Note: the PDK is modified. The flow below ran on IHP SG13G2 with a modified .lib file, in which the cells' delays, pin capacitances and power were randomly rescaled. The results are therefore not those of the original IHP SG13G2. The other PDK files (.lef, .gds, wire RC) are unchanged.

## config.mk

```make
export PLATFORM = ihp-sg13g2
export DESIGN_NAME = falafel_lsu
export DESIGN_NICKNAME = d
export VERILOG_FILES = /design/src/rtl/falafel_pkg.sv /design/src/rtl/falafel_lsu.sv
export SDC_FILE = /design/constraint.sdc
export NUM_CORES = 1
export LEC_CHECK = 0
export BUFFER_PORTS_ARGS = -buffer_cell sg13g2_buf_2
export CORE_ASPECT_RATIO = 0.75
export CORE_MARGIN = 20
export CORE_UTILIZATION = 45
export CTS_CLUSTER_DIAMETER = 80
export DETAILED_ROUTE_END_ITERATION = 10
export GPL_ROUTABILITY_DRIVEN = 0
export LIB_FILES = /design/modified/sg13g2_stdcell_typ_1p20V_25C.lib
export PLACE_DENSITY = 0.69
export SLEW_MARGIN = 30
export SYNTH_ARGS = -nofsm -noshare
export SYNTH_HDL_FRONTEND = slang
export SYNTH_SLANG_ARGS = --single-unit
```

## constraint.sdc

```tcl
create_clock -name clk_i -period 1.4 [get_ports clk_i]
set_clock_uncertainty 0.1 [all_clocks]
set_input_delay 0.14 -clock clk_i [delete_from_list [all_inputs] [get_ports clk_i]]
set_output_delay 0.14 -clock clk_i [all_outputs]
set_load 0.01 [all_outputs]
```

## src/rtl/falafel_pkg.sv

```systemverilog
// falafel_pkg: shared types and constants for the falafel core <-> LSU path.
//   header_data_t      : one free-list header {addr, size, next_addr}
//   header_data_req_t  : core -> LSU request {val, lsu_op, header_data}
//   header_data_rsp_t  : LSU -> core response {val, header_data}
//   req_lsu_op_e       : LOCK, UNLOCK, LOAD, INSERT, DELETE
//   lsu_access()       : word access (we/addr/wdata) for a given op and step
package falafel_pkg;

  localparam int unsigned DATA_W = 64;

  // Allocator lock word location and the next_addr word offset within a header.
  localparam logic [DATA_W-1:0] LOCK_ADDR   = 64'h0;
  localparam logic [DATA_W-1:0] NEXT_OFFSET = 64'h8;

  typedef enum logic [2:0] {
    LOCK   = 3'd0,
    UNLOCK = 3'd1,
    LOAD   = 3'd2,
    INSERT = 3'd3,
    DELETE = 3'd4
  } req_lsu_op_e;

  typedef struct packed {
    logic [DATA_W-1:0] addr;
    logic [DATA_W-1:0] size;
    logic [DATA_W-1:0] next_addr;
  } header_data_t;

  typedef struct packed {
    logic         val;
    req_lsu_op_e  lsu_op;
    header_data_t header_data;
  } header_data_req_t;

  typedef struct packed {
    logic         val;
    header_data_t header_data;
  } header_data_rsp_t;

  typedef struct packed {
    logic              we;
    logic [DATA_W-1:0] addr;
    logic [DATA_W-1:0] wdata;
  } mem_access_t;

  // Word access performed by `op` at access index `step`. Address sums wrap.
  function automatic mem_access_t lsu_access(input req_lsu_op_e       op,
                                             input logic [1:0]        step,
                                             input header_data_t      hdr,
                                             input logic [DATA_W-1:0] lock_addr,
                                             input logic [DATA_W-1:0] next_offset);
    mem_access_t acc;
    acc = '0;
    case (op)
      LOAD: begin
        acc.we   = 1'b0;
        acc.addr = (step == 2'd0) ? hdr.addr : hdr.addr + next_offset;
      end
      INSERT: begin
        acc.we = 1'b1;
        if (step == 2'd0) begin
          acc.addr  = hdr.addr;
          acc.wdata = hdr.size;
        end else begin
          acc.addr  = hdr.addr + next_offset;
          acc.wdata = hdr.next_addr;
        end
      end
      DELETE: begin
        acc.we    = 1'b1;
        acc.addr  = hdr.addr + next_offset;
        acc.wdata = hdr.next_addr;
      end
      LOCK: begin
        // Step 0 polls the lock word, step 1 claims it.
        acc.we    = (step != 2'd0);
        acc.addr  = lock_addr;
        acc.wdata = (step != 2'd0) ? {{(DATA_W-1){1'b0}}, 1'b1} : {DATA_W{1'b0}};
      end
      UNLOCK: begin
        acc.we    = 1'b1;
        acc.addr  = lock_addr;
        acc.wdata = {DATA_W{1'b0}};
      end
      default: acc = '0;
    endcase
    return acc;
  endfunction

  // True when `step` is the final access of `op`.
  function automatic logic lsu_last_step(input req_lsu_op_e op, input logic [1:0] step);
    case (op)
      LOAD, INSERT, LOCK: lsu_last_step = (step == 2'd1);
      DELETE, UNLOCK:     lsu_last_step = (step == 2'd0);
      default:            lsu_last_step = 1'b1;
    endcase
  endfunction

  // True for the five defined ops; anything else responds without memory traffic.
  function automatic logic lsu_op_known(input req_lsu_op_e op);
    case (op)
      LOCK, UNLOCK, LOAD, INSERT, DELETE: lsu_op_known = 1'b1;
      default:                            lsu_op_known = 1'b0;
    endcase
  endfunction

endpackage

```

## src/rtl/falafel_lsu.sv

```systemverilog
// falafel_lsu: load/store unit for falafel_core. Accepts one header-level
// request at a time, expands it into word accesses on a single-outstanding
// req/gnt/rvalid memory port and returns a one-cycle response.
// Ports:
//   clk_i, rst_ni     clock, synchronous active-low reset
//   req_from_core_i   request {val, lsu_op, header_data}
//   lsu_ready_o       high only in IDLE
//   rsp_to_core_o     response {val, header_data}, val pulses for one cycle
//   mem_req_o/we/addr/wdata  registered memory request, held until mem_gnt_i
//   mem_gnt_i, mem_rvalid_i, mem_rdata_i  memory handshake and read data
module falafel_lsu #(
  parameter logic [falafel_pkg::DATA_W-1:0] LOCK_ADDR   = falafel_pkg::LOCK_ADDR,
  parameter logic [falafel_pkg::DATA_W-1:0] NEXT_OFFSET = falafel_pkg::NEXT_OFFSET
) (
  input  logic                           clk_i,
  input  logic                           rst_ni,
  input  falafel_pkg::header_data_req_t  req_from_core_i,
  output logic                           lsu_ready_o,
  output falafel_pkg::header_data_rsp_t  rsp_to_core_o,
  output logic                           mem_req_o,
  output logic                           mem_we_o,
  output logic [falafel_pkg::DATA_W-1:0] mem_addr_o,
  output logic [falafel_pkg::DATA_W-1:0] mem_wdata_o,
  input  logic                           mem_gnt_i,
  input  logic                           mem_rvalid_i,
  input  logic [falafel_pkg::DATA_W-1:0] mem_rdata_i
);
  import falafel_pkg::*;

  typedef enum logic [1:0] {
    S_IDLE  = 2'd0,
    S_ISSUE = 2'd1,
    S_WAIT  = 2'd2,
    S_RESP  = 2'd3
  } lsu_state_e;

  lsu_state_e        state_r, state_s;
  logic [1:0]        step_q, step_s;
  req_lsu_op_e       op_r, op_s;
  header_data_t      hdr_r, hdr_s;
  mem_access_t       acc_s;
  logic              ready_r;
  header_data_rsp_t  rsp_r;
  logic              mem_req_r, mem_we_r;
  logic [DATA_W-1:0] mem_addr_r, mem_wdata_r;

  // Next-state, step and captured-header logic for the op sequencer.
  always_comb begin
    state_s = state_r;
    step_s  = step_q;
    op_s    = op_r;
    hdr_s   = hdr_r;
    case (state_r)
      S_IDLE: begin
        // ready_r is high in IDLE, so val alone qualifies acceptance here.
        if (req_from_core_i.val) begin
          op_s   = req_from_core_i.lsu_op;
          hdr_s  = req_from_core_i.header_data;
          step_s = 2'd0;
          if (lsu_op_known(req_from_core_i.lsu_op)) begin
            state_s = S_ISSUE;
          end else begin
            state_s = S_RESP;
          end
        end else begin
          state_s = S_IDLE;
        end
      end
      S_ISSUE: begin
        if (mem_gnt_i) begin
          state_s = S_WAIT;
        end else begin
          state_s = S_ISSUE;
        end
      end
      S_WAIT: begin
        if (mem_rvalid_i) begin
          if (op_r == LOAD) begin
            if (step_q == 2'd0) begin
              hdr_s.size = mem_rdata_i;
            end else begin
              hdr_s.next_addr = mem_rdata_i;
            end
          end else begin
            hdr_s = hdr_r;
          end
          // A held lock keeps the sequencer spinning on the same poll.
          if ((op_r == LOCK) && (step_q == 2'd0) && (mem_rdata_i != {DATA_W{1'b0}})) begin
            state_s = S_ISSUE;
          end else if (lsu_last_step(op_r, step_q)) begin
            state_s = S_RESP;
          end else begin
            step_s  = step_q + 2'd1;
            state_s = S_ISSUE;
          end
        end else begin
          state_s = S_WAIT;
        end
      end
      S_RESP:  state_s = S_IDLE;
      default: state_s = S_IDLE;
    endcase
    acc_s = lsu_access(op_s, step_s, hdr_s, LOCK_ADDR, NEXT_OFFSET);
  end

  // State, captured request and registered outputs decoded from the next state.
  always_ff @(posedge clk_i) begin
    if (!rst_ni) begin
      state_r     <= S_IDLE;
      step_q      <= 2'd0;
      op_r        <= LOCK;
      hdr_r       <= '0;
      ready_r     <= 1'b1;
      rsp_r       <= '0;
      mem_req_r   <= 1'b0;
      mem_we_r    <= 1'b0;
      mem_addr_r  <= {DATA_W{1'b0}};
      mem_wdata_r <= {DATA_W{1'b0}};
    end else begin
      state_r                 <= state_s;
      step_q                  <= step_s;
      op_r                    <= op_s;
      hdr_r                   <= hdr_s;
      ready_r                 <= (state_s == S_IDLE);
      rsp_r.val               <= (state_s == S_RESP);
      rsp_r.header_data       <= (state_s == S_RESP) ? hdr_s : '0;
      mem_req_r               <= (state_s == S_ISSUE);
      mem_we_r                <= (state_s == S_ISSUE) && acc_s.we;
      mem_addr_r              <= (state_s == S_ISSUE) ? acc_s.addr : {DATA_W{1'b0}};
      mem_wdata_r             <= (state_s == S_ISSUE) ? acc_s.wdata : {DATA_W{1'b0}};
    end
  end

  assign lsu_ready_o   = ready_r;
  assign rsp_to_core_o = rsp_r;
  assign mem_req_o     = mem_req_r;
  assign mem_we_o      = mem_we_r;
  assign mem_addr_o    = mem_addr_r;
  assign mem_wdata_o   = mem_wdata_r;

endmodule

```

## ihp-sg13g2_excerpts/config.mk

```make
# Excerpt of ihp-sg13g2/config.mk
# A value set with ?= is a default, which the design's own settings replace.
export DONT_USE_CELLS += \
sg13g2_lgcp_1 \
sg13g2_sighold \
sg13g2_slgcp_1 \
sg13g2_dfrbp_2
export CORE_MARGIN ?= 17.5
export PLACE_DENSITY ?= 0.65
export MIN_ROUTING_LAYER    ?= Metal2
export MAX_ROUTING_LAYER    ?= Metal5
```

## ihp-sg13g2_excerpts/tech.lef

```lef
# Excerpt of ihp-sg13g2/lef/sg13g2_tech.lef
LAYER Metal2
  TYPE ROUTING ;
  DIRECTION VERTICAL ;
  PITCH 0.48 ;
  WIDTH 0.20 ;
END Metal2
LAYER Metal3
  TYPE ROUTING ;
  DIRECTION HORIZONTAL ;
  PITCH 0.42 ;
  WIDTH 0.20 ;
END Metal3
LAYER Metal4
  TYPE ROUTING ;
  DIRECTION VERTICAL ;
  PITCH 0.48 ;
  WIDTH 0.20 ;
END Metal4
LAYER Metal5
  TYPE ROUTING ;
  DIRECTION HORIZONTAL ;
  PITCH 0.42 ;
  WIDTH 0.20 ;
END Metal5
# Excerpt of ihp-sg13g2/lef/sg13g2_stdcell.lef
SITE CoreSite
  CLASS CORE ;
  SIZE 0.48 BY 3.78 ;
END CoreSite
```

## ihp-sg13g2_excerpts/setRC.tcl

```tcl
# Excerpt of ihp-sg13g2/setRC.tcl
# Resistance in kohm and capacitance in pF, per um of wire. Final timing uses extracted values instead.
set_layer_rc -layer Metal2 -resistance 2.53519E-03 -capacitance 1.69121E-04
set_layer_rc -layer Metal3 -resistance 1.54329E-03 -capacitance 1.82832E-04
set_layer_rc -layer Metal4 -resistance 6.31424E-04 -capacitance 1.66454E-04
set_layer_rc -layer Metal5 -resistance 6.84051E-04 -capacitance 8.57431E-05
set_wire_rc -signal -resistance 2.07259E-03 -capacitance 1.73072E-04
set_wire_rc -clock -resistance 2.48603E-03 -capacitance 1.44812E-04
```

## ihp-sg13g2_excerpts/modified/cells.lib

```liberty
/* modified .lib: these are not the original PDK's values */
/* Excerpt of the modified library that the flow read. Cells: for some kinds of gate, the type with
   the most total area after synthesis of the first run. It also covers part of the worst setup path
   after layout of the first run. Some of that path's arcs have their delay table, with only the
   index points near the path's slews and loads. Where several tables fit an arc's edges, the
   slowest sets its delay; tables that set no delay on this path are left out. Further tables are
   examples, with their first few index points only. Everything else is left out. */
/* /design/modified/sg13g2_stdcell_typ_1p20V_25C.lib (modified) */
library (sg13g2_stdcell_typ_1p20V_25C) {
  delay_model : table_lookup;
  capacitive_load_unit (1,pf);
  leakage_power_unit : "1pW";
  time_unit : "1ns";
  voltage_unit : "1V";
  nom_voltage : 1.2;
  power_lut_template (POWER_7x7ds1) {
    variable_1 : input_transition_time;
    variable_2 : total_output_net_capacitance;
  }
  lu_table_template (TIMING_DELAY_7x7ds1) {
    variable_1 : input_net_transition;
    variable_2 : total_output_net_capacitance;
  }
  power_lut_template (passive_POWER_7x1ds1) {
    variable_1 : input_transition_time;
  }
  cell (sg13g2_a221oi_1) {
    area : 14.5152;
    pin (Y) {
      direction : "output";
      function : "!((A1*A2)+(B1*B2)+C1)";
      timing () {
        related_pin : "B1";
        timing_sense : negative_unate;
        timing_type : combinational;
        when : "(A1 * !A2 * B2 * !C1)";
        cell_rise (TIMING_DELAY_7x7ds1) {
          index_1 ("0.0186, 0.0966, 0.174");
          index_2 ("0.001, 0.0234, 0.039");
          values ( \
            "0.0505809, 0.157003, 0.229907", \
            "0.0647156, 0.172754, 0.245974", \
            "0.0750406, 0.186516, 0.25992" \
          );
        }
      }
    }
    pin (A1) {
      direction : "input";
      capacitance : 0.00326321;
    }
    pin (A2) {
      direction : "input";
      capacitance : 0.00330272;
    }
    pin (B1) {
      direction : "input";
      capacitance : 0.00321698;
    }
    pin (B2) {
      direction : "input";
      capacitance : 0.00332265;
    }
    pin (C1) {
      direction : "input";
      capacitance : 0.00314149;
    }
  }
  cell (sg13g2_a22oi_1) {
    area : 10.8486;
    cell_leakage_power : 56.9346;
    pin (Y) {
      direction : "output";
      function : "!((A1*A2)+(B1*B2))";
    }
    pin (A1) {
      direction : "input";
      capacitance : 0.00341397;
    }
    pin (A2) {
      direction : "input";
      capacitance : 0.00340526;
    }
    pin (B1) {
      direction : "input";
      capacitance : 0.00334166;
    }
    pin (B2) {
      direction : "input";
      capacitance : 0.00331693;
    }
  }
  cell (sg13g2_and2_1) {
    area : 9.072;
    cell_leakage_power : 93.5748;
    pin (X) {
      direction : "output";
      function : "(A*B)";
      timing () {
        related_pin : "A";
        timing_sense : positive_unate;
        timing_type : combinational;
        cell_rise (TIMING_DELAY_7x7ds1) {
          index_1 ("0.0186, 0.0966, 0.174");
          index_2 ("0.001, 0.0234, 0.039");
          values ( \
            "0.0457453, 0.0932066, 0.123362", \
            "0.0679562, 0.116089, 0.146192", \
            "0.0825316, 0.131235, 0.161493" \
          );
        }
      }
      internal_power () {
        related_pin : "B";
        rise_power (POWER_7x7ds1) {
          index_1 ("0.0186, 0.0966");
          index_2 ("0.001, 0.0234, 0.039");
          values ( \
            "0.00500616, 0.005264, 0.0052655", \
            "0.00484822, 0.00507903, 0.00514074" \
          );
        }
      }
    }
    pin (A) {
      direction : "input";
      capacitance : 0.00305107;
    }
    pin (B) {
      direction : "input";
      capacitance : 0.00304334;
    }
  }
  cell (sg13g2_buf_2) {
    area : 9.072;
    cell_leakage_power : 101.665;
    pin (X) {
      direction : "output";
      function : "A";
    }
    pin (A) {
      direction : "input";
      capacitance : 0.00243591;
    }
  }
  cell (sg13g2_buf_4) {
    area : 14.5152;
    pin (X) {
      direction : "output";
      function : "A";
      timing () {
        related_pin : "A";
        timing_sense : positive_unate;
        timing_type : combinational;
        cell_fall (TIMING_DELAY_7x7ds1) {
          index_1 ("0.0186, 0.0966");
          index_2 ("0.001, 0.0936, 0.156");
          values ( \
            "0.0355934, 0.0721882, 0.0923736", \
            "0.0569117, 0.0940813, 0.114356" \
          );
        }
      }
    }
    pin (A) {
      direction : "input";
      capacitance : 0.003443;
    }
  }
  cell (sg13g2_dfrbpq_1) {
    area : 48.9888;
    cell_leakage_power : 408.413;
    pin (Q) {
      direction : "output";
      function : "IQ";
      timing () {
        related_pin : "CLK";
        timing_sense : non_unate;
        timing_type : rising_edge;
        cell_rise (TIMING_DELAY_7x7ds1) {
          index_1 ("0.0186, 0.0966");
          index_2 ("0.001, 0.0234, 0.039");
          values ( \
            "0.0765929, 0.108562, 0.129787", \
            "0.0950027, 0.127254, 0.148536" \
          );
        }
      }
    }
    pin (CLK) {
      direction : "input";
      capacitance : 0.00329592;
      internal_power () {
        rise_power (passive_POWER_7x1ds1) {
          index_1 ("0.0186, 0.0966");
          values ( \
            "0.0118201, 0.0114067" \
          );
        }
      }
    }
    pin (D) {
      direction : "input";
      capacitance : 0.00168935;
    }
    pin (RESET_B) {
      direction : "input";
      capacitance : 0.00605313;
    }
    ff (IQ,IQN) {
      clear : "RESET_B'";
      clocked_on : "CLK";
      next_state : "D";
    }
  }
  cell (sg13g2_inv_1) {
    area : 5.4432;
    cell_leakage_power : 34.0217;
    pin (Y) {
      direction : "output";
      function : "!(A)";
      timing () {
        related_pin : "A";
        timing_sense : negative_unate;
        timing_type : combinational;
        cell_rise (TIMING_DELAY_7x7ds1) {
          index_1 ("0.0186, 0.0966");
          index_2 ("0.001, 0.0234, 0.039");
          values ( \
            "0.0115162, 0.0475423, 0.0717567", \
            "0.0223067, 0.0713322, 0.0965115" \
          );
        }
      }
    }
    pin (A) {
      direction : "input";
      capacitance : 0.00275275;
    }
  }
  cell (sg13g2_mux2_1) {
    area : 18.144;
    cell_leakage_power : 192.144;
    pin (X) {
      direction : "output";
      function : "(!S*A0)+(S*A1)";
      timing () {
        related_pin : "A0";
        timing_sense : positive_unate;
        timing_type : combinational;
        cell_rise (TIMING_DELAY_7x7ds1) {
          index_1 ("0.0186, 0.0966, 0.174");
          index_2 ("0.001, 0.0234");
          values ( \
            "0.0404365, 0.076582", \
            "0.0586134, 0.0949291", \
            "0.0709826, 0.107755" \
          );
        }
      }
    }
    pin (A0) {
      direction : "input";
      capacitance : 0.00375374;
    }
    pin (A1) {
      direction : "input";
      capacitance : 0.00389422;
    }
    pin (S) {
      direction : "input";
      capacitance : 0.00681792;
    }
  }
  cell (sg13g2_nand2b_1) {
    area : 9.072;
    cell_leakage_power : 91.3188;
    pin (Y) {
      direction : "output";
      function : "!(!A_N*B)";
    }
    pin (A_N) {
      direction : "input";
      capacitance : 0.00206281;
    }
    pin (B) {
      direction : "input";
      capacitance : 0.00278334;
    }
  }
  cell (sg13g2_nand4_1) {
    area : 10.8864;
    pin (Y) {
      direction : "output";
      function : "!(A*B*C*D)";
      timing () {
        related_pin : "C";
        timing_sense : negative_unate;
        timing_type : combinational;
        cell_fall (TIMING_DELAY_7x7ds1) {
          index_1 ("0.174, 0.3294, 0.6408");
          index_2 ("0.001, 0.0234");
          values ( \
            "0.0822512, 0.209824", \
            "0.0999888, 0.241194", \
            "0.123845, 0.294673" \
          );
        }
      }
    }
    pin (A) {
      direction : "input";
      capacitance : 0.00264135;
    }
    pin (B) {
      direction : "input";
      capacitance : 0.00276951;
    }
    pin (C) {
      direction : "input";
      capacitance : 0.00278674;
    }
    pin (D) {
      direction : "input";
      capacitance : 0.00275939;
    }
  }
  cell (sg13g2_nor2_1) {
    area : 7.2576;
    cell_leakage_power : 53.071;
    pin (Y) {
      direction : "output";
      function : "!(A+B)";
    }
    pin (A) {
      direction : "input";
      capacitance : 0.00374004;
    }
    pin (B) {
      direction : "input";
      capacitance : 0.00359044;
    }
  }
  cell (sg13g2_nor4_1) {
    area : 10.8864;
    pin (Y) {
      direction : "output";
      function : "!(A+B+C+D)";
      timing () {
        related_pin : "A";
        timing_sense : negative_unate;
        timing_type : combinational;
        cell_rise (TIMING_DELAY_7x7ds1) {
          index_1 ("0.0186, 0.0966");
          index_2 ("0.001, 0.0234");
          values ( \
            "0.0776329, 0.256343", \
            "0.0945779, 0.273811" \
          );
        }
      }
    }
    pin (A) {
      direction : "input";
      capacitance : 0.0036737;
    }
    pin (B) {
      direction : "input";
      capacitance : 0.00369369;
    }
    pin (C) {
      direction : "input";
      capacitance : 0.00365597;
    }
    pin (D) {
      direction : "input";
      capacitance : 0.00348409;
    }
  }
  cell (sg13g2_o21ai_1) {
    area : 9.072;
    cell_leakage_power : 53.1888;
    pin (Y) {
      direction : "output";
      function : "!((A1+A2)*B1)";
      timing () {
        related_pin : "A2";
        timing_sense : negative_unate;
        timing_type : combinational;
        cell_fall (TIMING_DELAY_7x7ds1) {
          index_1 ("0.0186, 0.0966");
          index_2 ("0.001, 0.0234");
          values ( \
            "0.0369631, 0.125653", \
            "0.0588117, 0.158617" \
          );
        }
      }
      internal_power () {
        related_pin : "B1";
        rise_power (POWER_7x7ds1) {
          index_1 ("0.0186, 0.0966");
          index_2 ("0.001, 0.0234");
          values ( \
            "0.00163983, 0.00213711", \
            "0.00149133, 0.00190857" \
          );
        }
      }
    }
    pin (A1) {
      direction : "input";
      capacitance : 0.00445045;
    }
    pin (A2) {
      direction : "input";
      capacitance : 0.00440959;
    }
    pin (B1) {
      direction : "input";
      capacitance : 0.00423671;
    }
  }
  cell (sg13g2_or3_1) {
    area : 12.7008;
    cell_leakage_power : 93.8807;
    pin (X) {
      direction : "output";
      function : "(A+B+C)";
    }
    pin (A) {
      direction : "input";
      capacitance : 0.00321685;
    }
    pin (B) {
      direction : "input";
      capacitance : 0.00313426;
    }
    pin (C) {
      direction : "input";
      capacitance : 0.00297982;
    }
  }
  cell (sg13g2_or4_1) {
    area : 14.5152;
    pin (X) {
      direction : "output";
      function : "(A+B+C+D)";
      timing () {
        related_pin : "C";
        timing_sense : positive_unate;
        timing_type : combinational;
        cell_fall (TIMING_DELAY_7x7ds1) {
          index_1 ("0.0186, 0.0966");
          index_2 ("0.001, 0.0234");
          values ( \
            "0.13299, 0.202302", \
            "0.153492, 0.223314" \
          );
        }
      }
    }
    pin (A) {
      direction : "input";
      capacitance : 0.00320893;
    }
    pin (B) {
      direction : "input";
      capacitance : 0.00309647;
    }
    pin (C) {
      direction : "input";
      capacitance : 0.00305584;
    }
    pin (D) {
      direction : "input";
      capacitance : 0.00295404;
    }
  }
  cell (sg13g2_tiehi) {
    area : 7.2576;
    cell_leakage_power : 35.4203;
    pin (L_HI) {
      direction : "output";
      function : "1";
    }
  }
  cell (sg13g2_xnor2_1) {
    area : 14.5152;
    cell_leakage_power : 130.494;
    pin (Y) {
      direction : "output";
      function : "!(A^B)";
      timing () {
        related_pin : "A";
        timing_sense : non_unate;
        timing_type : combinational;
        cell_rise (TIMING_DELAY_7x7ds1) {
          index_1 ("0.0186, 0.0966");
          index_2 ("0.001, 0.0234");
          values ( \
            "0.0402531, 0.137947", \
            "0.060634, 0.161751" \
          );
        }
      }
    }
    pin (A) {
      direction : "input";
      capacitance : 0.00539692;
    }
    pin (B) {
      direction : "input";
      capacitance : 0.00488478;
    }
  }
}
```

(results with the modified .lib)
### Word-level counts from Yosys, hierarchy flattened

Index checks and enable logic that the tools add are counted.

| storage, ports and cells | value |
|---|---|
| bits of input ports | 264 |
| register bits after elaboration | 523 |
| output and inout port bits | 324 |
| logic and storage cells | 84 |

| cells by class | value |
|---|---|
| eq/ne operators | 18 |
| add/sub/neg operators | 2 |
| multiplexer cells | 32 |
| reductions and logical operators | 17 |

Operators with widths:

| cell | count |
|---|---|
| 2-to-1 mux 128 bit | 3 |
| one-hot mux 192 bit (2 select lines) | 1 |
| one-hot mux 65 bit (5 select lines) | 1 |
| 2-to-1 mux 192 bit | 1 |
| 2-to-1 mux 64 bit | 3 |
| one-hot mux 64 bit (3 select lines) | 1 |
| adder 64 x 4 -> 64 bit, second input constant | 1 |
| nonzero test 64 bit | 1 |
| 2-to-1 mux 2 bit | 10 |
| == test 3 x 2 -> 1 bit, second input constant | 6 |
| == test 3 x 1 -> 1 bit, second input constant | 3 |
| == test 3 bit, second input constant | 3 |
| logical NOT 3 bit | 3 |
| logical NOT 2 bit | 4 |
| one-hot mux 2 bit (4 select lines) | 1 |
| 2-to-1 mux 1 bit | 7 |
| == test 2 x 1 -> 1 bit, second input constant | 3 |
| == test 2 bit, second input constant | 3 |
| 2-to-1 mux 3 bit | 2 |
| OR reduction 5 bit | 1 |
| one-hot mux 2 bit (2 select lines) | 1 |
| AND reduction 2 bit | 2 |
| logical AND 1 bit | 3 |
| OR reduction 3 bit | 1 |
| 4 further kinds | 4 |

### Depth between registers and ports, before layout

Gate-level depths: netlist of the first run.

| depth | value |
|---|---|
| depth in word-level cells | 14 |
| mapped depth | 14 |
| depth with buffers taken out | 8 |

### Worst setup path before layout of the first run

OpenSTA, ideal clock, no wires.

| timing | value |
|---|---|
| kind | input -> register |
| start | input port req_from_core_i[195] in the netlist's numbering |
| end | register mem_addr_r[58] (netlist: mem_addr_o[58]) |
| required time | 1.238 ns |
| setup time | 0.062 ns |
| path buffers | 5 |
| data arrival time | 1.001 ns |
| stages | 12 |
| setup slack | 0.237 ns |
| cells stage by stage | buf_2 -> nor2b_1 -> buf_2 -> and3_1 -> buf_2 -> a22oi_1 -> buf_2 -> or4_1 -> buf_4 -> or4_1 -> or4_1 -> o21ai_1 |

| on the way | value |
|---|---|
| word-level cells in the longest chain between the ends | 5 |
| elaborated cells between the ends (all ways) | 20 |

RTL lines:

| item | line | source |
|---|---|---|
| from (decl) | falafel_lsu.sv:17 | `input falafel_pkg::header_data_req_t req_from_core_i,` |
| 2-to-1 mux 192 bit or 2-to-1 mux 2 bit (tied branches) | falafel_lsu.sv:56 | `if (req_from_core_i.val) begin` |
| one-hot mux 192 bit (2 select lines) or one-hot mux 2 bit (2 select lines) (tied branches) | falafel_lsu.sv:53 | `case (state_r)` |
| adder 64 x 4 -> 64 bit or logical NOT 2 bit (tied branches) | - |  |
| 2-to-1 mux 128 bit or 2-to-1 mux 64 bit (tied branches) | falafel_pkg.sv:61, falafel_pkg.sv:57 |  |
| one-hot mux 65 bit (5 select lines) | falafel_pkg.sv:54 | `case (op)` |
| to (signal assigned) | falafel_lsu.sv:117 | `mem_addr_r <= {DATA_W{1'b0}};` |
| to (signal assigned) | falafel_lsu.sv:129 | `mem_addr_r <= (state_s == S_ISSUE) ? acc_s.addr : {DATA_W{1'b0}};` |
| to (decl) | falafel_lsu.sv:45 | `logic [DATA_W-1:0] mem_addr_r, mem_wdata_r;` |

Parallel ways exist; a longest one is shown, timed or not.
A chain may end at the register's enable or synchronous reset.

### Final worst setup path of the first run

| timing | value |
|---|---|
| start | input port mem_rdata_i[23] in the netlist's numbering |
| end | register mem_addr_r[10] (netlist: mem_addr_o[10]) |

| on the way | value |
|---|---|
| word-level cells in the longest chain between the ends | 8 |
| elaborated cells between the ends (all ways) | 14 |

RTL lines:

| item | line | source |
|---|---|---|
| from (decl) | falafel_lsu.sv:26 | `input logic [falafel_pkg::DATA_W-1:0] mem_rdata_i` |
| nonzero test 64 bit (*) | falafel_lsu.sv:88 | `if ((op_r == LOCK) && (step_q == 2'd0) && (mem_rdata_i != {DATA_W{1'b0}})) begin` |
| logical AND 1 bit (*) | falafel_lsu.sv:88 |  |
| 2-to-1 mux 2 bit | falafel_lsu.sv:88 |  |
| 2-to-1 mux 2 bit | falafel_lsu.sv:77 | `if (mem_rvalid_i) begin` |
| one-hot mux 2 bit (2 select lines) | falafel_lsu.sv:53 |  |
| logical NOT 2 bit | falafel_pkg.sv:57, falafel_pkg.sv:61 |  |
| 2-to-1 mux 128 bit or 2-to-1 mux 64 bit (tied branches) | falafel_pkg.sv:61, falafel_pkg.sv:57 |  |
| one-hot mux 65 bit (5 select lines) | falafel_pkg.sv:54 |  |

Mark *: on every way between the ends. The rest lies on a longest branch, timed or not.

### Use of the excerpt's cells after synthesis of the first run

Cells by type:

| cell type | count | area (um2) |
|---|---|---|
| dfrbpq_1 | 523 | 25621.1 |
| o21ai_1 | 311 | 2821.4 |
| and2_1 | 215 | 1950.5 |
| nand2b_1 | 206 | 1868.8 |
| nor2_1 | 253 | 1836.2 |
| mux2_1 | 97 | 1760.0 |
| a22oi_1 | 152 | 1649.0 |
| inv_1 | 157 | 854.6 |
| buf_2 | 84 | 762.0 |
| buf_4 | 32 | 464.5 |
| nor4_1 | 31 | 337.5 |
| nand4_1 | 29 | 315.7 |
| a221oi_1 | 16 | 232.2 |
| or3_1 | 15 | 190.5 |
| or4_1 | 12 | 174.2 |
| xnor2_1 | 2 | 29.0 |
| tiehi | 1 | 7.3 |
| types not in the excerpt (19) | 489 | 4808.2 |
| total | 2625 | 45682.7 |

### Slew, load and delay along the final worst setup path of the first run

With extracted wires. A load is pins plus wire; the timer also models wire resistance, so a delay can differ from the table's value at that load.

| launch | value |
|---|---|
| kind | input -> register |
| input arrival | 0.1400 ns |

Arc by arc:

| cell type | pins | edge in and out | input wire delay (ns) | input slew (ns) | fanout | load (pF) | cell delay (ns) | output arrival (ns) |
|---|---|---|---|---|---|---|---|---|
| buf_2 | A to X | fall to fall | 0.0001 | 0.0002 | 3 | 0.0298 | 0.0511 | 0.1912 |
| nor4_1 | A to Y | fall to rise | 0.0010 | 0.0327 | 1 | 0.0194 | 0.2275 | 0.4197 |
| nand4_1 | C to Y | rise to fall | 0.0007 | 0.2472 | 1 | 0.0034 | 0.1046 | 0.5250 |
| buf_2 | A to X | fall to fall | 0.0000 | 0.0630 | 1 | 0.0138 | 0.0564 | 0.5814 |
| or4_1 | C to X | fall to fall | 0.0003 | 0.0195 | 1 | 0.0110 | 0.1641 | 0.7458 |
| buf_4 | A to X | fall to fall | 0.0002 | 0.0530 | 1 | 0.0043 | 0.0463 | 0.7924 |
| a221oi_1 | B1 to Y | fall to rise | 0.0001 | 0.0114 | 2 | 0.0112 | 0.0977 | 0.8902 |
| buf_2 | A to X | rise to rise | 0.0002 | 0.1062 | 4 | 0.0324 | 0.0826 | 0.9729 |
| buf_8 | A to X | rise to rise | 0.0003 | 0.0438 | 3 | 0.0136 | 0.0416 | 1.0148 |
| nor2b_2 | A to Y | rise to fall | 0.0002 | 0.0122 | 1 | 0.0085 | 0.0183 | 1.0333 |
| buf_8 | A to X | fall to fall | 0.0000 | 0.0205 | 3 | 0.0446 | 0.0447 | 1.0780 |
| buf_4 | A to X | fall to fall | 0.0017 | 0.0180 | 3 | 0.0161 | 0.0414 | 1.1210 |
| buf_4 | A to X | fall to fall | 0.0001 | 0.0152 | 6 | 0.0415 | 0.0504 | 1.1716 |
| a22oi_1 | A2 to Y | fall to rise | 0.0005 | 0.0256 | 2 | 0.0129 | 0.0708 | 1.2429 |
| o21ai_1 | A2 to Y | rise to fall | 0.0001 | 0.0751 | 1 | 0.0127 | 0.1033 | 1.3463 |

| end of the path | value |
|---|---|
| data arrival time | 1.3465 ns |
| required time | 1.4001 ns |
| setup slack | 0.0536 ns |

(results with the modified .lib)
==> results_dict.tcl, run 1 <==
set metrics [dict create \
    sw_frac_of_total_pct 21.6 \
    avgRoutedWirePerCell_um 33.2 \
    period_share_pct 96.2 \
    portBuffers 587 \
    ys_seq_area_share_pct 56.1 \
    slew_headroom_pct 83.6 \
    drcViolationCount 0 \
    layout_min_cycle_time_ps 1350 \
    die_height_um 316 \
    hold-path-cell-count 4 \
    crit_arrival_ps 1350 \
    finalSetupViolations 0 \
    setup.worst_path.start_class "primary input" \
    rows 72 \
    grt-ovfl-total 0 \
    cp_max_fo 6 \
    synth.top_cell.area_share_pct 56.1 \
    place_ws_ps -197 \
    cts_tree "done" \
    regArea_um2 25600 \
    ant_nets 0 \
    dr.pass1.iters 5 \
    viasPerCell 5.75 \
    worstRegToRegCells 9 \
    htree_levels 4 \
    netlist_area_um2 45700 \
    vias 23224 \
    io_pins 588 \
    synthTopCellsByCount "523 x dfrbpq_1, 311 x o21ai_1, 253 x nor2_1, 215 x and2_1, 206 x nand2b_1" \
    ys_ff_latch 523 \
    final_core_util_pct 60.9 \
    vdd_drop_max_uv 20900 \
    netlist_top_cells_area "dfrbpq_1 56%, o21ai_1 6.2%, and2_1 4.3%" \
    max_freq_mhz 743 \
    r2r_start "state_r[1]$_SDFF_PN0_" \
    status "finished, violations left" \
    antenna_found_initial 0 \
    grt_max_degree 17 \
    crit_path_end_kind "flip-flop" \
    grt_pass1_vias 23131 \
    drive_above_1_share_pct 20.7 \
    num_tap_cells 0 \
    synth_top_area_cell "dfrbpq_1" \
    leakage_nw 1750 \
    grt_pass1_wl_um 188000 \
    grt_setup_unrepaired "no" \
    hp-class "in -> reg" \
    wirelength_um 134000 \
    p_clk_share_pct 28.9 \
    seqPwrFrac_pct 60.0 \
    clk_transition_reported_paths_ps 10 \
    violations "fanout limit" \
    cts_buffer_depth 3 \
    timing.final.ws_setup_ps 53.6 \
    regToRegSetupSlack_ps 60 \
    internal-power_mw 30.5 \
    place_inst 3922 \
    grt_usage_pct 13.0 \
    crit_type "in -> reg" \
    fin_nets 4286 \
    cap_violations 0 \
    cts_sinks 523 \
    synth_cells 2625 \
    yosysMostFrequentCell "dfrbpq_1" \
    syn2layout_area_growth_pct 33.5 \
    min_to "hdr_r[160]$_SDFF_PN0_" \
    worstPathRequired_ps 1400 \
    drv_slew 0 \
    yosysWarnings 1 \
    core_area_um2 100000 \
    ys.flop_type "dfrbpq_1" \
    drv_fanout 1 \
    dp_hpwl_um 110000 \
    fill_cells 5239 \
    antennaDiodeCount 0 \
    initial_core_util_pct 45.7 \
    root_buffer "buf_16" \
    hold_violations 0 \
    hp-start "req_from_core_i[160]" \
    tightest_slew_ps 412 \
    synth_cell_type_count 36 \
    cts-buffers-inserted 84 \
    pwr_density_cell_nw_per_um2 637 \
    die_area_um2 129000 \
    placed_area_um2 56200 \
    postLayoutCellArea_um2 61000 \
    clock_latency_ps 170 \
    total_power_mw 38.9 \
    drtIter0Drc 1710 \
    fin_cells 4037 \
    switchingPower_mw 8.39 \
    r2r_end "mem_addr_o[47]$_SDFF_PN0_" \
    die_x_um 408 \
    avgSynthCellArea_um2 17.4 \
    multi_input_area_um2 16800 \
    combPwrFrac_pct 11.1 \
]
state kept, by name (all words and copies together), names as in the netlist:
name / cells
lsu_ready_o: 1
mem_addr_o: 64
mem_wdata_o: 64
mem_we_o: 1
op_r: 3
hdr_r: 192
step_q: 2
mem_req_o: 1
rsp_to_core_o: 193
state_r: 2
power by group through the flow:
stage / logic (mW) / clock network (mW) / registers, mW
final: 4.30 / 11.2 / 23.3
after global routing: 4.71 / 11.8 / 23.4
after CTS: 4.22 / 11.3 / 23.3
after detailed placement: 4.17 / 0 / 23.4
after global placement: 4.14 / 0 / 23.4
after floorplan: 2.47 / 0 / 23.4
cell type report:
cell class / count / area share [%]
inverter: 158 / 1.41
clock buffer: 100 / 7.35
tie: 523 / 6.22
timing repair buffer: 1027 / 15.5
clock inverter: 1 / 0.0298
sequential: 523 / 42.0
multi-input combinational: 1705 / 27.5
metal layers:
metal   up-vias  global-route usage, %  routed length [µm]
Metal1    11606                      -                   -
Metal2    10749                   33.2               71600
Metal3      856                   19.8               55500
Metal4       13                  0.527                6510
Metal5        -                      0                 218
per-stage QoR:
stage	hold slack [ps]	TNS [ps]
2_1_floorplan	52.7	0
3_3_place_gp	65.8	-21230
3_5_place_dp	66.6	-19370
4_1_cts	0.708	0
5_1_grt	16.8	0
6_report	60.7	0
placed cells by master (no fill, tap or decap), drive strengths merged:
| cell type | count |
|---|---|
| a22oi | 152 |
| xor2 | 1 |
| nor2b | 9 |
| nand4 | 29 |
| nand2b | 206 |
| a21oi | 92 |
| and4 | 7 |
| dlygate4sd3 | 11 |
| tiehi | 523 |
| nor3 | 26 |
| and3 | 17 |
| o21ai | 311 |
| or4 | 12 |
| a221oi | 16 |
| nand3 | 121 |
| nor2 | 256 |
| and2 | 215 |
| buf | 1116 |
| dfrbpq | 523 |
| or2 | 7 |
| xnor2 | 2 |
| nand2 | 49 |
| a21o | 17 |
| nand3b | 12 |
| mux2 | 97 |
| or3 | 15 |
| inv | 159 |
| nor4 | 36 |
kinds of logic after synthesis:
kind of cell | synth area share, %
flops | 56.1
simple gates | 20.0
compound gates | 12.6
xor+xnor | 0.0953
other cells | 0.0159
buf+inv | 7.33
mux | 3.85
repair_timing:
item                       4_1_cts  5_1_grt
setup buffers                    0        3
pin swaps                        0        1
setup endpoints to repair        4       62
hold buffers                    11        0
gates resized for setup          1        4
hold endpoints to repair        26        0
critical path, cell delays in order:
cell and delay, ps:
buf_2 50, nor4_1 230, nand4_1 100, buf_2 60, or4_1 160, buf_4 50
a221oi_1 100, buf_2 80, buf_8 40, nor2b_2 20, buf_8 40, buf_4 40
buf_4 50, a22oi_1 70, o21ai_1 100
how the worst max path moves through the flow:
stage / startpoint / to
floorplan: req_from_core_i[195] / mem_addr_o[58]$_SDFF_PN0_
global placement: mem_rdata_i[16] / mem_addr_o[10]$_SDFF_PN0_
detailed placement: mem_rdata_i[16] / mem_addr_o[9]$_SDFF_PN0_
CTS: op_r[2]$_SDFF_PN0_ / mem_wdata_o[57]$_SDFF_PN0_
global route: op_r[0]$_SDFF_PN0_ / mem_wdata_o[53]$_SDFF_PN0_
finish: mem_rdata_i[23] / mem_addr_o[10]$_SDFF_PN0_
No activity file was read; power rests on OpenSTA's default activity.
==> inputs of run 2 (changes only) <==
--- a/config.mk
+++ b/config.mk
@@ -8,13 +8,13 @@
 export BUFFER_PORTS_ARGS = -buffer_cell sg13g2_buf_2
 export CORE_ASPECT_RATIO = 0.75
 export CORE_MARGIN = 20
-export CORE_UTILIZATION = 45
+export CORE_UTILIZATION = 40
 export CTS_CLUSTER_DIAMETER = 80
 export DETAILED_ROUTE_END_ITERATION = 10
 export GPL_ROUTABILITY_DRIVEN = 0
 export LIB_FILES = /design/modified/sg13g2_stdcell_typ_1p20V_25C.lib
-export PLACE_DENSITY = 0.69
 export SLEW_MARGIN = 30
 export SYNTH_ARGS = -nofsm -noshare
 export SYNTH_HDL_FRONTEND = slang
 export SYNTH_SLANG_ARGS = --single-unit
+export TNS_END_PERCENT = 50
==> constraint.sdc (replaced) <==
create_clock -name clk_i -period 1.28 [get_ports clk_i]
set_clock_uncertainty 0.1 [all_clocks]
set_input_delay 0.128 -clock clk_i [delete_from_list [all_inputs] [get_ports clk_i]]
set_output_delay 0.128 -clock clk_i [all_outputs]
set_load 0.01 [all_outputs]
(results with the modified .lib)
==> results_dict.tcl, run 2 (synthesis results as in run 1) <==
set metrics [dict create \
    core_area_um2 112000 \
    slew_headroom_pct 89.8 \
    layout_min_cycle_time_ps 1270 \
    finalSetupViolations 0 \
    hp-start "req_from_core_i[133]" \
    cp_num_buf_inv 8 \
    total_power_mw 42.8 \
    combPwrFrac_pct 11.3 \
    clock_latency_ps 180 \
    portBuffers 587 \
    initial_core_util_pct 40.8 \
    htree_levels 4 \
    grt_pass1_wl_um 197000 \
    cp_slowest_cell "nand4_1" \
    violations "fanout limit" \
    drive_above_1_share_pct 20.5 \
    r2r_end "mem_wdata_o[53]$_SDFF_PN0_" \
    grt_usage_pct 12.3 \
    crit_type "in -> reg" \
    fin_nets 4449 \
    regArea_um2 25600 \
    hp-class "in -> reg" \
    status "finished, violations left" \
    grt_setup_unrepaired "no" \
    min_to "hdr_r[133]$_SDFF_PN0_" \
    cts-buffers-inserted 85 \
    clk_transition_reported_paths_ps 10 \
    cts_sinks 523 \
    die_x_um 430 \
    internal-power_mw 33.5 \
    io_pins 588 \
    setup.worst_path.start_class "primary input" \
    drv_fanout 1 \
    die_height_um 333 \
    cts_tree "done" \
    syn2layout_area_growth_pct 36.8 \
    worstPathRequired_ps 1290 \
    pwr_density_cell_nw_per_um2 685 \
    cp.depth 15 \
    vias 23624 \
    cp_max_fo 7 \
    tightest_slew_ps 257 \
    vdd_drop_max_uv 14600 \
    drcViolationCount 0 \
    die_area_um2 143000 \
    viasPerCell 5.62 \
    regToRegSetupSlack_ps 80 \
    sw_frac_of_total_pct 21.8 \
    antenna_found_initial 0 \
    cts_buffer_depth 3 \
    dp_hpwl_um 116000 \
    seqPwrFrac_pct 59.6 \
    drv_slew 0 \
    p_clk_share_pct 29.1 \
    cap_violations 0 \
    dr.pass1.iters 5 \
    ant_nets 0 \
    largest_reg_flops 193 \
    critPathMostFrequentCell "buf_2" \
    grt_pass1_vias 23549 \
    rows 76 \
    crit_arrival_ps 1280 \
    max_freq_mhz 787 \
    drtIter0Drc 1525 \
    hold_violations 0 \
    leakage_nw 2150 \
    avgRoutedWirePerCell_um 33.3 \
    grt-ovfl-total 0 \
    final_cell_mix "668 x buf_2, 523 x dfrbpq_1, 523 x tiehi" \
    final_common_cell "buf_2" \
    hold-path-cell-count 4 \
    r2r_start "state_r[1]$_SDFF_PN0_" \
    cp_top_family "simple AND/OR/NAND/NOR gates" \
    multi_input_area_um2 16800 \
    hold_ws_ps 62.1 \
    switchingPower_mw 9.33 \
    cp_cell_sequence "buf_2, nor4_1, buf_2, nand4_1, buf_2, or4_1, buf_4, a221oi_1, buf_2, or2_1, buf_4, buf_8, nand4_1, buf_2, o21ai_1" \
    fin_setup_tns_ps 0 \
    wirelength_um 140000 \
    fill_cells 6171 \
    crit_path_end_kind "flip-flop" \
    period_share_pct 99.3 \
    grt_max_degree 17 \
    cp_slowest_stage_delay_ps 140 \
    num_tap_cells 0 \
    root_buffer "buf_16" \
    worstRegToRegCells 11 \
    antennaDiodeCount 0 \
]
-- run 2: changes by cell type in the layout (fill, tap and decap cells not counted), moves of 3 or more --
cell / previous run / this run
buf_1: 301 / 425
dlygate4sd3_1: 11 / 33
buf_2: 650 / 668
buf_4: 40 / 35
buf_8: 27 / 30
inv_4: 0 / 3
-- run 2: timing repair --
item                                    4_1_cts  5_1_grt
setup buffers                                 0       12
resized for setup                             0       14
hold endpoints to repair                     65        0
endpoints found under the setup margin        0      270
hold buffers                                 33        0
-- run 2: stage by stage --
step	worst slack, ps	cell area, µm²	utilization (%)	instances
2_1_floorplan	129	49500	-	3147
3_3_place_gp	-186	57200	51.1	4053
3_5_place_dp	-181	57200	51.1	4053
4_1_cts	16.7	62300	55.6	4190
5_1_grt	0.288	62500	55.8	4202
6_report	8.56	62500	55.8	4202
-- run 2: worst max path at each step --
| stage | startpoint | endpoint | slack (ps) |
|---|---|---|---|
| floorplan | req_from_core_i[195] | mem_addr_o[58]$_SDFF_PN0_ | 130 |
| finish | mem_rdata_i[20] | mem_addr_o[9]$_SDFF_PN0_ | 9 |
| detailed placement | mem_rdata_i[23] | mem_wdata_o[51]$_SDFF_PN0_ | -180 |
| global placement | mem_rdata_i[23] | mem_wdata_o[41]$_SDFF_PN0_ | -190 |
| global route | state_r[0]$_SDFF_PN0_ | mem_addr_o[14]$_SDFF_PN0_ | 0.3 |
| CTS | state_r[1]$_SDFF_PN0_ | mem_addr_o[49]$_SDFF_PN0_ | 20 |
-- run 2: area by class of cell --
class                      instances  area share [%]
timing repair buffer            1189            17.4
clock inverter                     3          0.0523
multi-input combinational       1705            26.9
clock buffer                     101            7.25
inverter                         158            1.38
tie                              523            6.07
sequential                       523            41.0
-- run 2: metal layers --
metal   GRT usage [%]  wire [µm]  up-vias
Metal4          0.847       8070       20
Metal3           18.9      58000      855
Metal5         0.0166        160        -
Metal2           30.4      73500    10818
Metal1              -          -    11931
-- run 2: power groups by stage --
stage / Combinational [mW] / Sequential [mW] / Clock (mW)
final: 4.84 / 25.5 / 12.5
after global routing: 5.35 / 25.6 / 13.1
after CTS: 4.76 / 25.5 / 12.5
after detailed placement: 4.69 / 25.6 / 0
after global placement: 4.65 / 25.6 / 0
after floorplan: 2.70 / 25.6 / 0
-- run 2: worst min-delay path, stage by stage --
cell and delay, ps:
buf_2 40, and2_1 50, a21oi_1 40, nor2_1 40
==> inputs of run 3 (changes only) <==
--- a/config.mk
+++ b/config.mk
@@ -8,11 +8,12 @@
 export BUFFER_PORTS_ARGS = -buffer_cell sg13g2_buf_2
 export CORE_ASPECT_RATIO = 0.75
 export CORE_MARGIN = 20
-export CORE_UTILIZATION = 40
+export CORE_UTILIZATION = 55
 export CTS_CLUSTER_DIAMETER = 80
 export DETAILED_ROUTE_END_ITERATION = 10
 export GPL_ROUTABILITY_DRIVEN = 0
 export LIB_FILES = /design/modified/sg13g2_stdcell_typ_1p20V_25C.lib
+export PLACE_DENSITY = 0.82
 export SLEW_MARGIN = 30
 export SYNTH_ARGS = -nofsm -noshare
 export SYNTH_HDL_FRONTEND = slang
==> constraint.sdc (replaced) <==
create_clock -name clk_i -period 1.5 [get_ports clk_i]
set_clock_uncertainty 0.1 [all_clocks]
set_input_delay 0.15 -clock clk_i [delete_from_list [all_inputs] [get_ports clk_i]]
set_output_delay 0.15 -clock clk_i [all_outputs]
set_load 0.01 [all_outputs]
(results with the modified .lib)
==> results_dict.tcl, run 3 (synthesis results as in run 1) <==
set metrics [dict create \
    antenna_found_initial 0 \
    htree_levels 4 \
    finalSetupViolations 0 \
    fin_cells 3965 \
    drcViolationCount 0 \
    hold_ws_ps 43.1 \
    final_core_util_pct 73.6 \
    worstPathRequired_ps 1510 \
    syn2layout_area_growth_pct 31.6 \
    initial_core_util_pct 55.9 \
    seqPwrFrac_pct 60.4 \
    viasPerCell 6.02 \
    die_x_um 373 \
    final_cell_mix "635 x buf_2, 523 x dfrbpq_1, 523 x tiehi" \
    internal-power_mw 28.4 \
    wl_metal2_um 67500 \
    portBuffers 587 \
    place_inst 3860 \
    die_area_um2 108000 \
    multi_input_area_um2 16700 \
    total_power_mw 36.1 \
    sw_frac_of_total_pct 21.4 \
    setup.worst_path.start_class "primary input" \
    clock_latency_ps 170 \
    placed_area_um2 55600 \
    timing.final.ws_setup_ps 76.8 \
    core_area_um2 81700 \
    ant_nets 0 \
    num_tap_cells 0 \
    p_clk_share_pct 28.8 \
    layout_min_cycle_time_ps 1420 \
    die_height_um 290 \
    cts-buffers-inserted 84 \
    drive_above_1_share_pct 20.1 \
    grt_pass1_vias 23037 \
    cts_tree "done" \
    grt_max_degree 17 \
    combPwrFrac_pct 10.9 \
    crit_path_end_kind "flip-flop" \
    slew_headroom_pct 83.4 \
    status "finished, violations left" \
    rows 65 \
    fin_setup_tns_ps 0 \
    tightest_slew_ps 415 \
    startpoint "req_from_core_i[193]" \
    fill_cells 3532 \
    vias 23882 \
    regToRegSetupSlack_ps 120 \
    cts_buffer_depth 3 \
    dp_hpwl_um 106000 \
    fin_nets 4214 \
    hold_violations 0 \
    drv_slew 0 \
    dr.pass1.iters 5 \
    place_ws_ps 73.9 \
    grt_setup_unrepaired "no" \
    regArea_um2 25600 \
    wl_metal4_um 11600 \
    crit_type "in -> reg" \
    io_pins 588 \
    vdd_drop_max_uv 26200 \
    root_buffer "buf_16" \
    antennaDiodeCount 0 \
    violations "fanout limit" \
    r2r_start "state_r[1]$_SDFF_PN0_" \
    crit_arrival_ps 1430 \
    postLayoutCellArea_um2 60100 \
    final_common_cell "buf_2" \
    largest_reg_flops 193 \
    cap_violations 0 \
    grt-ovfl-total 0 \
    metal3_length_um 51400 \
    period_share_pct 94.9 \
    hp-start "req_from_core_i[128]" \
    drv_fanout 1 \
    avgRoutedWirePerCell_um 33.0 \
    grt_usage_pct 15.2 \
    switchingPower_mw 7.72 \
    max_freq_mhz 703 \
    wirelength_um 131000 \
    grt_pass1_wl_um 187000 \
    leakage_nw 1120 \
    clk_transition_reported_paths_ps 10 \
    cts_sinks 523 \
    hp-class "in -> reg" \
    cp_max_fo 8 \
    drtIter0Drc 1960 \
    pwr_density_cell_nw_per_um2 600 \
]
run 3: changes by cell type in the layout (fill, tap and decap cells not counted), moves of 8 or more:
cell	change
buf_4	-11
dlygate4sd3_1	-29
buf_2	-33
buf_1	-153
buf_8	-8
run 3: path summary, 6_finish.rpt:
check        depth (start not counted)                        end
max                                 10   mem_addr_o[6]$_SDFF_PN0_
min                                  3   mem_addr_o[0]$_SDFF_PN0_
max reg2reg                         11  mem_addr_o[46]$_SDFF_PN0_
min reg2reg                          2      hdr_r[169]$_SDFF_PN0_
run 3: layout make-up:
type / instances / share of cell area [%]
tie: 523 / 6.31
multi-input combinational: 1705 / 27.8
inverter: 158 / 1.43
clock inverter: 1 / 0.0302
sequential: 523 / 42.6
timing repair buffer: 955 / 14.4
clock buffer: 100 / 7.46
run 3: repair_timing:
item | CTS | global route
gates resized for setup | 0 | 1
endpoints found under the hold margin | 5 | 0
endpoints found under the setup margin | 0 | 1
setup buffers | 0 | 0
hold buffers | 4 | 0
run 3: per-layer routing:
layer   vias up  global-route usage [%]  share of wire (%)
Metal4       50                    1.43                8.9
Metal1    11461                       -                  -
Metal2    11007                    39.2                 52
Metal5        -                  0.0854               0.40
Metal3     1364                    21.8                 39
run 3: power groups by stage:
stage	logic, mW	clock network [mW]	registers (mW)
floorplan	2.31	0	21.8
global placement	3.69	0	21.8
detailed placement	3.75	0	21.9
CTS	3.81	10.4	21.8
global route	4.26	10.9	21.8
finish	3.92	10.4	21.8
run 3: worst max-delay path: stages:
cell           delay, ps
dlygate4sd3_1        220
buf_2                 50
o21ai_1              140
o21ai_1               70
a22oi_1              130
and3_1               190
nand2_2              140
buf_1                110
or3_1                160
a22oi_1               50
